===== src/rtl/calc_controller.sv =====
// Keypad-driven calculator sequencer: builds two decimal operands, issues one
// ALU operation, captures result/remainder and supports chaining into the next op.
`timescale 1ns/1ps
module calc_controller #(
    parameter int MAX_DIGITS  = 3,
    parameter int ALU_LATENCY = 1
) (
    input  logic        clock,
    input  logic        reset,
    input  logic        key_valid,
    input  logic [4:0]  key_code,
    output logic [10:0] alu_a,
    output logic [10:0] alu_b,
    output logic [1:0]  alu_op,
    output logic        alu_strobe,
    input  logic [20:0] alu_result,
    input  logic        alu_remain,
    input  logic [20:0] alu_remainder,
    output logic [20:0] display_value,
    output logic [20:0] display_remainder,
    output logic        show_remainder,
    output logic        busy,
    output logic        error
);
    typedef enum logic [2:0] {ENTRY_A, OP_WAIT, ENTRY_B, COMPUTE, WAIT, SHOW, ERROR} state_t;

    localparam logic [3:0] CNT_MAX   = 4'(MAX_DIGITS);
    localparam logic [3:0] WAIT_LAST = 4'(ALU_LATENCY - 1);
    localparam logic [1:0] OP_DIV    = 2'b11;

    state_t      state_reg, state_next;
    logic [9:0]  a_mag_reg, b_mag_reg;
    logic [3:0]  a_cnt_reg, b_cnt_reg;
    logic        a_neg_reg, b_neg_reg;
    logic [1:0]  op_reg;
    logic [20:0] result_reg, rem_reg;
    logic        show_rem_reg;
    logic [3:0]  wait_cnt_reg;

    logic        is_digit, is_op, is_eq, is_clr, is_neg, key_ok, wait_done, in_range;
    logic [3:0]  digit;
    logic [4:0]  op_off;
    logic [1:0]  key_op;
    logic [20:0] res_abs;

    function automatic logic [9:0] push_mag(input logic [9:0] mag, input logic [3:0] d);
        logic [13:0] t;
        t = {4'b0, mag} * 14'd10 + {10'b0, d};
        return t[9:0];
    endfunction

    // Leading zeros leave both magnitude and digit count untouched.
    function automatic logic can_push(input logic [9:0] mag, input logic [3:0] cnt,
                                      input logic [3:0] d);
        return (cnt < CNT_MAX) && ((mag != 10'd0) || (d != 4'd0));
    endfunction

    function automatic logic [10:0] to_op(input logic [9:0] mag, input logic neg);
        return neg ? (~{1'b0, mag} + 11'd1) : {1'b0, mag};
    endfunction

    assign busy      = (state_reg == COMPUTE) || (state_reg == WAIT);
    assign is_digit  = key_code <= 5'd9;
    assign is_op     = (key_code >= 5'd10) && (key_code <= 5'd13);
    assign is_eq     = key_code == 5'd14;
    assign is_clr    = key_code == 5'd15;
    assign is_neg    = key_code == 5'd16;
    assign digit     = key_code[3:0];
    assign op_off    = key_code - 5'd10;
    assign key_op    = op_off[1:0];
    assign key_ok    = key_valid && !busy;
    assign wait_done = wait_cnt_reg == WAIT_LAST;
    assign in_range  = ($signed(result_reg) >= -21'sd999) && ($signed(result_reg) <= 21'sd999);
    assign res_abs   = result_reg[20] ? (~result_reg + 21'd1) : result_reg;

    always_ff @(posedge clock or posedge reset) begin
        if (reset) state_reg <= ENTRY_A;
        else       state_reg <= state_next;
    end

    always_comb begin
        state_next = state_reg;
        case (state_reg)
            ENTRY_A: if (key_ok && is_op) state_next = OP_WAIT;
            OP_WAIT: if (key_ok && is_digit) state_next = ENTRY_B;
            ENTRY_B: if (key_ok && is_eq)
                         state_next = (op_reg == OP_DIV && b_mag_reg == 10'd0) ? ERROR : COMPUTE;
            COMPUTE: state_next = WAIT;
            WAIT:    if (wait_done) state_next = SHOW;
            SHOW: begin
                if (key_ok && is_digit) state_next = ENTRY_A;
                else if (key_ok && is_op) state_next = in_range ? OP_WAIT : ERROR;
            end
            default: state_next = state_reg;
        endcase
        if (key_ok && is_clr) state_next = ENTRY_A;
    end

    always_ff @(posedge clock or posedge reset) begin
        if (reset) begin
            a_mag_reg <= '0; a_cnt_reg <= '0; a_neg_reg <= 1'b0;
            b_mag_reg <= '0; b_cnt_reg <= '0; b_neg_reg <= 1'b0;
            op_reg <= '0; result_reg <= '0; rem_reg <= '0;
            show_rem_reg <= 1'b0; wait_cnt_reg <= '0;
        end else begin
            wait_cnt_reg <= (state_reg == WAIT) ? wait_cnt_reg + 4'd1 : 4'd0;
            if (state_reg == WAIT && wait_done) begin
                result_reg <= alu_result;
                if (op_reg == OP_DIV) begin
                    rem_reg      <= alu_remainder;
                    show_rem_reg <= alu_remain;
                end
            end
            if (key_ok && is_clr) begin
                a_mag_reg <= '0; a_cnt_reg <= '0; a_neg_reg <= 1'b0;
                b_mag_reg <= '0; b_cnt_reg <= '0; b_neg_reg <= 1'b0;
                op_reg <= '0; result_reg <= '0; rem_reg <= '0; show_rem_reg <= 1'b0;
            end else if (key_ok) begin
                case (state_reg)
                    ENTRY_A: begin
                        if (is_digit && can_push(a_mag_reg, a_cnt_reg, digit)) begin
                            a_mag_reg <= push_mag(a_mag_reg, digit);
                            a_cnt_reg <= a_cnt_reg + 4'd1;
                        end
                        if (is_neg) a_neg_reg <= ~a_neg_reg;
                        if (is_op)  op_reg <= key_op;
                    end
                    OP_WAIT: begin
                        if (is_op) op_reg <= key_op;
                        if (is_digit) begin
                            b_mag_reg <= {6'b0, digit};
                            b_cnt_reg <= (digit != 4'd0) ? 4'd1 : 4'd0;
                        end
                        if (is_neg) b_neg_reg <= ~b_neg_reg;
                    end
                    ENTRY_B: begin
                        if (is_digit && can_push(b_mag_reg, b_cnt_reg, digit)) begin
                            b_mag_reg <= push_mag(b_mag_reg, digit);
                            b_cnt_reg <= b_cnt_reg + 4'd1;
                        end
                        if (is_neg) b_neg_reg <= ~b_neg_reg;
                    end
                    SHOW: begin
                        if (is_digit) begin
                            a_mag_reg <= {6'b0, digit};
                            a_cnt_reg <= (digit != 4'd0) ? 4'd1 : 4'd0;
                            a_neg_reg <= 1'b0;
                            b_mag_reg <= '0; b_cnt_reg <= '0; b_neg_reg <= 1'b0;
                            op_reg <= '0; result_reg <= '0; rem_reg <= '0;
                            show_rem_reg <= 1'b0;
                        end else if (is_op) begin
                            show_rem_reg <= 1'b0;
                            // Chained result becomes A; it is already a full operand.
                            if (in_range) begin
                                a_mag_reg <= res_abs[9:0];
                                a_neg_reg <= result_reg[20];
                                a_cnt_reg <= CNT_MAX;
                                b_mag_reg <= '0; b_cnt_reg <= '0; b_neg_reg <= 1'b0;
                                op_reg <= key_op;
                            end
                        end
                    end
                    default: ;
                endcase
            end
        end
    end

    always_comb begin
        alu_a             = to_op(a_mag_reg, a_neg_reg);
        alu_b             = to_op(b_mag_reg, b_neg_reg);
        alu_op            = op_reg;
        alu_strobe        = state_reg == COMPUTE;
        error             = state_reg == ERROR;
        display_remainder = rem_reg;
        show_remainder    = show_rem_reg;
        case (state_reg)
            ENTRY_A, OP_WAIT:      display_value = {{10{alu_a[10]}}, alu_a};
            ENTRY_B, COMPUTE, WAIT: display_value = {{10{alu_b[10]}}, alu_b};
            SHOW:                  display_value = result_reg;
            default:               display_value = '0;
        endcase
    end
endmodule


===== config.mk =====
export PLATFORM = ihp-sg13g2
export DESIGN_NAME = calc_controller
export DESIGN_NICKNAME = d
export VERILOG_FILES = /design/src/rtl/calc_controller.sv
export SDC_FILE = /design/constraint.sdc
export NUM_CORES = 1
export LEC_CHECK = 0
export BUFFER_PORTS_ARGS = -buffer_cell sg13g2_buf_1
export CAP_MARGIN = 20
export CORE_ASPECT_RATIO = 1.75
export CORE_MARGIN = 17
export CORE_UTILIZATION = 59
export DETAILED_ROUTE_END_ITERATION = 12
export PLACE_DENSITY = 0.92
export RECOVER_POWER = 100
export SLEW_MARGIN = 0
export SYNTH_ARGS = -nofsm -noshare
export SYNTH_HDL_FRONTEND = slang
export SYNTH_SLANG_ARGS = --single-unit

===== constraint.sdc =====
create_clock -name clock -period 2.8 [get_ports clock]
set_input_delay 0.84 -clock clock [delete_from_list [all_inputs] [get_ports clock]]
set_output_delay 0.84 -clock clock [all_outputs]
set_load 0.01 [all_outputs]

==> Word level (Yosys, flattened, before mapping) <==
Index checks and enable logic that the tools add are counted.
Widths: inputs -> output; s select.
{ "totals": {"register_bits": 82, "word_cells": 181, "inputBits": 51} }
{ "op_classes": {"multipliers": 2, "n_reduce_logical": 38, "order_cmp": 7, "addsub": 9, "n_mux": 85, "eq_ne": 23, "n_bitwise": 5} }
{ "ops": {"columns": ["operator", "count"], "rows": [
  ["$mux 21", 11],
  ["$mux 10", 14],
  ["$pmux 21 s3", 1],
  ["$mux 4", 14],
  ["$pmux 10 s3", 1],
  ["$mux 3", 9],
  ["$add 11x1->11 const B", 2],
  ["$mux 11", 2],
  ["$not 10->11", 2],
  ["$ge 21x11->1 const B", 1],
  ["$le 21x11->1 const B", 1],
  ["$ne 3x3->1 const B", 7],
  ["$add 10x4->10", 2],
  ["$mul 10x3->9 const B", 2],
  ["$mux 1", 20],
  ["$pmux 10 s2", 1],
  ["$reduce_and 5->1", 4],
  ["$reduce_bool 10->1", 2],
  ["$pmux 3 s6", 1],
  ["$logic_and 1x1->1", 13],
  ["$add 4x1->4 const B", 3],
  ["$mux 2", 6],
  ["$ne 4x4->1 const B", 3],
  ["$pmux 4 s3", 1],
  ["30 further kinds", 46]
]} }

==> Logic depth before layout (Yosys ltp) <==
Gate-level depths: netlist (run 1).
{ "logic_depth": {"word_depth": 9, "mapped_depth": 14} }

==> Least setup slack after synthesis (run 1) <==
Ideal clock, no wire load.
{ "synth_timing": {"kind": "input -> register", "startpoint": "in key_code[2]", "endpoint": "reg a_mag_reg[3]", "path_buffers": 6, "setup_ns": 0.118, "setup_slack_ns": 0.529, "t_arrival_ns": 2.153, "stages": 14, "required_time_ns": 2.682, "path_cell_list": "buf_8 and3_1 buf_4 and3_1 buf_2 a221oi_1 buf_4 nand3_1 and2_2 nand3_1 buf_8 buf_16 nor4_2 a21o_1"} }
{ "synth_via": {"elab_chain_len": 6} }
{ "synth_lines": {"columns": ["item", "line_no", "text"], "rows": [
  ["start, declared", "11", "input logic [4:0] key_code,"],
  ["parallel branches: the longest is 6 deep, another holds $add 10x4->10", null, null],
  ["end signal, assigned", "122", "a_mag_reg <= push_mag(a_mag_reg, digit);"],
  ["end signal, assigned", "145", "a_mag_reg <= {6'b0, digit};"],
  ["end signal, assigned", "155", "a_mag_reg <= res_abs[9:0];"],
  ["end, declared", "32", "logic [9:0] a_mag_reg, b_mag_reg;"]
]} }
Parallel ways; which one is timed is not known. The select of a mux whose other input is x is not followed.
A chain may end at the register's enable or synchronous reset.

==> Final worst setup path (run 1) <==
{ "layout_timing": {"startpoint": "reg a_mag_reg[1]", "endpoint": "out display_value[17]"} }
{ "layout_via": {"elab_chain_len": 4} }
{ "layout_lines": {"columns": ["item", "line_no", "text"], "rows": [
  ["$not 10->11", "59", "return neg ? (~{1'b0, mag} + 11'd1) : {1'b0, mag};"],
  ["$add 11x1->11", "59", null],
  ["$mux 11", "59", null],
  ["$pmux 21 s3", "177", "case (state_reg)"],
  ["end, declared", "19", "output logic [20:0] display_value,"]
]} }
No other way between the ends.

==> results of run 1 <==
[area by class of cell]
type / instances / area, um2 / area share (%)
flip-flops and latches: 82 / 4020 / 29.8
clock buffers: 17 / 749 / 5.57
clock inverters: 14 / 76.2 / 0.566
repair buffers: 230 / 1670 / 12.4
multi-input cells: 705 / 6840 / 50.8
inverters: 19 / 103 / 0.768
[routing by layer]
metal	track usage (%)	part of all wire, %	vias up
Metal2	32.9	51	3073
Metal4	0.482	8.8	6
Metal5	0	0.10	-
Metal1	-	-	3445
Metal3	16.6	40	369
[cells in the mapped netlist, types with 9 or more instances]
cell      instances
dfrbpq_1         82
a21oi_1          90
a221oi_1         12
or2_1            13
mux2_1           15
nand2b_1         15
nand4_1           9
nor3_1           24
a21o_1           32
buf_1            77
xnor2_1          43
inv_1            19
nand2_1         168
nor2_1           47
nor2b_1          19
o21ai_1          97
xor2_1           19
nand3_1          30
buf_2            14
and2_1           19
a22oi_1          18
[worst max path at each step]
| stage | start | slack (ps) | endpoint |
|---|---|---|---|
| after floorplan | reset | 330 | a_cnt_reg[0] |
| after global placement | a_mag_reg[1] | 280 | display_value[16] |
| after detailed placement | key_code[1] | 230 | a_mag_reg[5] |
| after CTS | a_mag_reg[1] | 20 | display_value[20] |
| after global routing | a_mag_reg[1] | 1 | display_value[17] |
| final | a_mag_reg[1] | 130 | display_value[17] |
[repair_timing]
| action | in CTS | in global routing |
|---|---|---|
| setup endpoints to repair | 8 | 11 |
| setup buffers | 2 | 5 |
| pin swaps | 2 | 4 |
| resized for setup | 1 | 3 |
[through the flow]
stage	instances	hold slack [ps]	power [mW]	utilization [%]
floorplan	911	252	5.05	-
global placement	1029	262	5.92	63.5
detailed placement	1029	264	6.01	63.5
CTS	1062	277	7.32	67.8
global route	1067	287	7.81	67.9
finish	1067	274	7.35	67.9
[placed cells by master (no fill, tap or decap)]
cell / count
a21o_1: 32
a21oi_1: 90
a221oi_1: 12
a22oi_1: 18
and2_1: 19
and2_2: 1
and3_1: 6
and4_1: 1
buf_1: 228
buf_16: 16
buf_2: 2
buf_8: 1
dfrbpq_1: 82
inv_1: 33
mux2_1: 15
nand2_1: 168
nand2b_1: 14
nand2b_2: 1
nand3_1: 30
nand3b_1: 3
nand4_1: 9
nor2_1: 47
nor2_2: 1
nor2b_1: 19
nor2b_2: 1
nor3_1: 27
nor3_2: 1
nor4_1: 7
nor4_2: 1
o21ai_1: 97
or2_1: 12
or2_2: 1
or3_1: 5
or4_1: 5
xnor2_1: 43
xor2_1: 19
[power by group through the flow]
stage | clock network [mW] | logic, mW | registers (mW)
after floorplan | 0 | 2.60 | 2.45
after global placement | 0 | 3.34 | 2.58
after detailed placement | 0 | 3.42 | 2.60
after CTS | 1.26 | 3.47 | 2.58
after global routing | 1.31 | 3.87 | 2.64
final | 1.25 | 3.50 | 2.59
[logic make-up after synthesis]
kind of cell	count (synthesis)	synth area share, %
muxes	15	2.28
xor gates and xnor gates	62	7.53
and+or+nand+nor	379	26.9
buffers and inverters	124	9.02
DFF	82	33.6
AOI/OAI and AO/OA	249	20.7
==> results.yml, run 1 <==
sta:
  drv_slew: 0
  drv_fanout: 1
  period_share_pct: 95.3
  relSlewSlack_pct: 85.4
  max_freq_ghz: 0.375
  hold_viol: 0
  setup_tns_ps: 0
  period_needed_ps: 2670
  clock_skew_ps: 9.08
  worstMarginPinSlew_ps: 367
  setup_viol: 0
  rsz0062_at_grt: "no"
  setup_ws_ps: 131
logic_synthesis:
  seq_area_frac_synth_pct: 33.6
  yosysTopAreaCellShare_pct: 33.6
  yosysWarningCount: 1
  ys_ff_latch: 82
  yosysTopAreaCell: "dfrbpq_1"
  synth_area_leaders: "dfrbpq_1 (34%), nand2_1 (10%), o21ai_1 (7.4%)"
  syn_inst: 911
  syn_nets: 962
  syn_area_per_cell_um2: 13.1
  synthFlopType: "dfrbpq_1"
  synth_cell_types: 35
  synth_area_um2: 11900
cts:
  cts_tree: "done"
  hold_buffers: 0
  clockBufferDepth: 2
  cts.root.buffer_cell: "buf_8"
  cts_made_buffers: 17
  clk_latency_ps: 300
  cts.sinks: 82
  cts_max_level: 4
  path_clk_slew_ps: 30
worst_hold_path:
  min-delay-start: "b_cnt_reg[3]"
  min_to: "b_cnt_reg[3]"
  min_path_cells: 1
  hold_path.class: "flip-flop to flip-flop"
worst_setup_path:
  cpMostUsedCell: "or4_1"
  crit_path_start_kind: "flip-flop"
  path_cells: "or2_2 > or4_1 > or4_1 > and2_2 > a21oi_1 > o21ai_1 > buf_2 > a21o_1 > buf_1"
  end_kind: "output port"
  path_delay_family: "simple AND/OR/NAND/NOR gates"
  rrSetupSlack_ps: 530
  critPathMaxStageDelay_ps: 220
  r2r-end: "a_mag_reg[0]"
  critPathArrivalTime_ps: 1830
  r2r_start: "state_reg[1]"
  cp.depth: 9
  critPathRequiredTime_ps: 1960
  worstSetupPathType: "flip-flop to output port"
  critPathSlowestCell: "or4_1"
  crit_path_max_fanout: 8
  r2r_cells: 10
  path_buf_inv: 2
floorplan:
  nWellTaps: 0
  pin_count: 121
  die_w_um: 142
  core_um2: 19800
  die-area_um2: 31500
  die_height_um: 222
  row_count: 49
  start_util_pct: 60.3
detailed_routing:
  num_vias: 6893
  routed-wl-metal3_um: 10900
  metal2_length_um: 13800
  viasPerCell: 6.46
  drtPass1Iterations: 4
  final_antenna_net_count: 0
  drt_iter0_drc: 546
  drc: 0
  dr_wl_metal4_um: 2380
  wl_per_cell_um: 25.4
  routed_wl_um: 27100
power_and_ir_drop:
  vdd_drop_max_uv: 11300
  p_leak_nw: 470
  pwr-share-seq_pct: 35.3
  p_comb_share_pct: 47.7
  switching_share_pct: 38.2
  switchingPower_mw: 2.81
  clock_power_share_pct: 17.0
  intPower_mw: 4.54
  power.density_nw_per_um2: 546
run_status:
  status: "complete, but fails checks"
  violations: "fanout limit"
run:
  max_cap_violations: 0
placed_design:
  postPlaceCellArea_um2: 12600
  port_buffers: 120
  place_ws_ps: 227
  gp_congestion: 0.608
  dpl.hpwl_um: 21900
cells_and_area:
  drive_gt1_share_pct: 2.44
  nets: 1106
  n_fill_cell: 1007
  design_area_um2: 13500
  area_delta_synth_final_pct: 12.6
  antenna_cells: 0
global_routing:
  grt.total_usage_pct: 12.0
  overflow: 0
  grt_pass1_wl_um: 42900
  grt_max_degree: 17
  antenna_found_initial: 0
  grt_pass1_vias: 6529
Power figures use the tool's default switching activity.
==> run 2, diff against run 1 <==
==> constraint.sdc (replaced) <==
create_clock -name clock -period 3 [get_ports clock]
set_input_delay 0.9 -clock clock [delete_from_list [all_inputs] [get_ports clock]]
set_output_delay 0.9 -clock clock [all_outputs]
set_load 0.01 [all_outputs]
==> results.yml, run 2 (synthesis results as in run 1) <==
cts:
  cts_max_level: 4
  clk_latency_ps: 300
  cts_made_buffers: 17
  path_clk_slew_ps: 30
  hold_buffers: 0
  cts_tree: "done"
  clockBufferDepth: 2
  cts.sinks: 82
  cts.root.buffer_cell: "buf_8"
detailed_routing:
  wl_per_cell_um: 26.3
  drc: 0
  metal2_length_um: 13800
  drtPass1Iterations: 5
  num_vias: 7048
  drt_iter0_drc: 586
  routed_wl_um: 27900
  final_antenna_net_count: 0
  routed-wl-metal3_um: 11000
  viasPerCell: 6.64
  dr_wl_metal4_um: 3120
global_routing:
  busiest_layer: "Metal2"
  grtUsagemetal3_pct: 16.2
  use_metal2_pct: 33.2
  grtUsagemetal4_pct: 0.876
  grt_pass1_wl_um: 43200
  overflow: 0
  grt_max_degree: 17
  grt.total_usage_pct: 12.1
  grt_pass1_vias: 6527
  antenna_found_initial: 0
floorplan:
  core_um2: 19800
  pin_count: 121
  die-area_um2: 31500
  die_w_um: 142
  row_count: 49
  nWellTaps: 0
  die_height_um: 222
  start_util_pct: 60.3
sta:
  setup_ws_ps: 90.0
  period_needed_ps: 2910
  relSlewSlack_pct: 85.9
  drv_fanout: 1
  period_share_pct: 97.0
  setup_viol: 0
  drv_slew: 0
  clock_skew_ps: 13.9
  max_freq_ghz: 0.344
  worstMarginPinSlew_ps: 353
  hold_viol: 0
  holdWs_ps: 272
placed_design:
  postPlaceCellArea_um2: 12600
  gp_congestion: 0.593
  dp_cells: 1026
  dpl.hpwl_um: 22000
  port_buffers: 120
  place_ws_ps: 381
worst_setup_path:
  end_kind: "output port"
  crit_path_start_kind: "flip-flop"
  critPathArrivalTime_ps: 2010
  critPathRequiredTime_ps: 2100
  worstSetupPathType: "flip-flop to output port"
  crit_path_max_fanout: 8
cells_and_area:
  nets: 1101
  final_common_cell: "buf_1"
  drive_gt1_share_pct: 2.07
  final_util_pct: 67.6
  design_area_um2: 13400
  stdcell_count: 1062
  area_delta_synth_final_pct: 12.2
  mostFrequentLayoutCells: "buf_1 (224), nand2_1 (168), o21ai_1 (97), a21oi_1 (90), dfrbpq_1 (82)"
  antenna_cells: 0
power_and_ir_drop:
  vdd_drop_max_uv: 4710
  p_leak_nw: 477
  power.density_nw_per_um2: 512
run:
  max_cap_violations: 0
worst_hold_path:
  hold_path.class: "flip-flop to flip-flop"
run_status:
  status: "complete, but fails checks"
  violations: "fanout limit"
run 2: changes by cell type in the layout (fill, tap and decap cells not counted), sizes merged:
cell and delta:
buf -5
run 2: final cells by class:
cell class              count  area, um2
inverters                  19        103
fillers                  1000       6420
clock inverters            14       76.2
repair buffers            225       1630
clock buffers              17        749
multi-input cells         705       6820
flip-flops and latches     82       4020
run 2: power breakdown:
group | internal [mW] | switching [mW]
registers | 2.11 | 0.329
clock network | 0.812 | 0.361
logic | 1.29 | 1.96
total | 4.22 | 2.65
run 2: per-layer routing:
| layer | vias to the layer above | part of all wire, % |
|---|---|---|
| Metal5 | - | 0.0036 |
| Metal3 | 473 | 39 |
| Metal1 | 3439 | - |
| Metal4 | 2 | 11 |
| Metal2 | 3134 | 49 |
run 2: path summary, 6_finish.rpt:
check | start | endpoint | slack [ps] | cells after the start
worst max-delay path | a_mag_reg[1] | display_value[16] | 90 | 9
worst min-delay path | b_cnt_reg[2] | b_cnt_reg[2] | 270 | 1
worst max register to register | state_reg[1] | a_mag_reg[4] | 490 | 12
worst min register to register | b_cnt_reg[2] | b_cnt_reg[2] | 270 | 1
max in group asynchronous | reset | a_mag_reg[9] | 1460 | 4
min in group asynchronous | reset | display_remainder[9] | 990 | 2
run 2: per-stage QoR:
step / TNS, ps / total power [mW]
5_1_grt: -38.4 / 7.29
4_1_cts: 0 / 6.84
3_3_place_gp: 0 / 5.53
6_report: 0 / 6.87
3_5_place_dp: 0 / 5.62
2_1_floorplan: 0 / 4.71
run 2: repair_timing:
action	4_1_cts	5_1_grt
resized for setup	0	3
hold endpoints to repair	0	0
setup endpoints to repair	0	8
setup buffers	0	5
run 2: critical path, stage by stage (launching register included):
cell,delay [ps]
dfrbpq_1,210
or2_2,190
or4_1,260
or4_1,250
and2_2,140
a21oi_1,90
o21ai_1,180
buf_2,160
a21o_1,130
buf_1,100
==> run 3, diff against run 2 <==
--- a/config.mk
+++ b/config.mk
@@ -13,6 +13,7 @@
 export DETAILED_ROUTE_END_ITERATION = 12
 export PLACE_DENSITY = 0.92
 export RECOVER_POWER = 100
+export SETUP_SLACK_MARGIN = 0.2
 export SLEW_MARGIN = 0
 export SYNTH_ARGS = -nofsm -noshare
 export SYNTH_HDL_FRONTEND = slang
==> results.yml, run 3 (synthesis results as in run 1) <==
worst_setup_path:
  crit_path_start_kind: "flip-flop"
  critPathRequiredTime_ps: 2100
  end_kind: "output port"
  crit_start: "a_mag_reg[1]"
  crit_path_max_fanout: 8
  rrSetupSlack_ps: 510
  r2r_start: "state_reg[1]"
  critPathArrivalTime_ps: 1840
  r2r_cells: 12
  worstSetupPathType: "flip-flop to output port"
  r2r-end: "a_mag_reg[4]"
detailed_routing:
  viasPerCell: 6.67
  routed-wl-metal3_um: 11100
  drc: 0
  num_vias: 7133
  routed_wl_um: 28200
  drtPass1Iterations: 5
  drt_iter0_drc: 529
  final_antenna_net_count: 0
  wl_per_cell_um: 26.4
  top_layer: "Metal4"
  dr_wl_metal4_um: 3100
  metal2_length_um: 14000
sta:
  drv_fanout: 1
  setup_tns_ps: 0
  setup_ws_ps: 261
  rsz0062_at_grt: "no"
  holdWs_ps: 271
  drv_slew: 0
  max_freq_ghz: 0.365
  worstMarginPinSlew_ps: 354
  setup_viol: 0
  clock_skew_ps: 12.5
  hold_viol: 0
  period_needed_ps: 2740
  relSlewSlack_pct: 85.9
  period_share_pct: 91.3
cells_and_area:
  drive_gt1_share_pct: 2.62
  final_common_cell: "buf_1"
  mostFrequentLayoutCells: "buf_1 (232), nand2_1 (168), o21ai_1 (97), a21oi_1 (90), dfrbpq_1 (79)"
  stdcell_count: 1070
  nets: 1109
  antenna_cells: 0
  area_delta_synth_final_pct: 12.9
power_and_ir_drop:
  totalPowerFinal_mw: 6.92
  vdd_drop_max_uv: 4700
  intPower_mw: 4.25
  p_leak_nw: 473
  clock_power_share_pct: 17.0
  p_comb_share_pct: 47.8
  pwr-share-seq_pct: 35.3
  switchingPower_mw: 2.67
  switching_share_pct: 38.6
  power.density_nw_per_um2: 513
cts:
  cts_made_buffers: 17
  clockBufferDepth: 2
  cts.sinks: 82
  cts_tree: "done"
  cts.root.buffer_cell: "buf_8"
  clk_latency_ps: 300
  path_clk_slew_ps: 30
  cts_max_level: 4
floorplan:
  pin_count: 121
  start_util_pct: 60.3
  die_height_um: 222
  core_um2: 19800
  row_count: 49
  nWellTaps: 0
  die-area_um2: 31500
  die_w_um: 142
global_routing:
  grt_pass1_wl_um: 43300
  grt.total_usage_pct: 12.1
  grt_pass1_vias: 6533
  overflow: 0
  grt_max_degree: 17
  antenna_found_initial: 0
run:
  max_cap_violations: 0
run_status:
  status: "complete, but fails checks"
  violations: "fanout limit"
worst_hold_path:
  min_path_cells: 1
  hold_path.class: "flip-flop to flip-flop"
  min-delay-start: "a_cnt_reg[3]"
  min_to: "a_cnt_reg[3]"
placed_design:
  gp_congestion: 0.593
  place_ws_ps: 381
  port_buffers: 120
  dp_cells: 1026
  dpl.hpwl_um: 22000
run 3: worst max-delay path by stage:
stage                             end  depth (start not counted)
CTS                 display_value[16]                          9
global placement    display_value[16]                          9
finish              display_value[16]                          9
floorplan                a_cnt_reg[0]                          1
detailed placement  display_value[16]                          9
global route        display_value[16]                          9
run 3: final cells by class:
type,count,area (um2)
Multi-Input combinational cell,705,6850
Clock inverter,14,76.2
Clock buffer,17,749
Inverter,19,103
Timing Repair Buffer,233,1690
Sequential cell,82,4020
Fill cell,993,6330
run 3: timing repair:
item	4_1_cts	5_1_grt
hold buffers	0	0
setup endpoints to repair	11	12
pin swaps	3	4
cloned	0	0
gates resized for setup	3	11
setup buffers	3	10
run 3: through the flow:
stage          utilization (%)  cell area [um2]
3_5_place_dp              63.4            12600
2_1_floorplan                -            11900
6_report                  68.1            13500
3_3_place_gp              63.4            12600
4_1_cts                   67.7            13400
5_1_grt                   68.1            13500
run 3: layer usage:
layer	GRT usage, %	vias up
Metal1	-	3457
Metal2	33.3	3187
Metal3	16.2	489
Metal4	0.760	0
Metal5	0	-
run 3: worst max-delay path, stage by stage, from the launching register on:
cell and delay (ps):
dfrbpq_1 210, or2_2 150, or4_1 210, or4_1 190, and2_1 130, a21oi_1 90, o21ai_1 160, buf_2 160
a21o_1 130, buf_1 100
run 3: power groups by stage:
stage	clock network (mW)	logic (mW)	registers, mW
2_1_floorplan	0	2.42	2.29
3_3_place_gp	0	3.10	2.43
3_5_place_dp	0	3.18	2.44
4_1_cts	1.18	3.24	2.44
5_1_grt	1.22	3.63	2.48
6_report	1.17	3.31	2.44
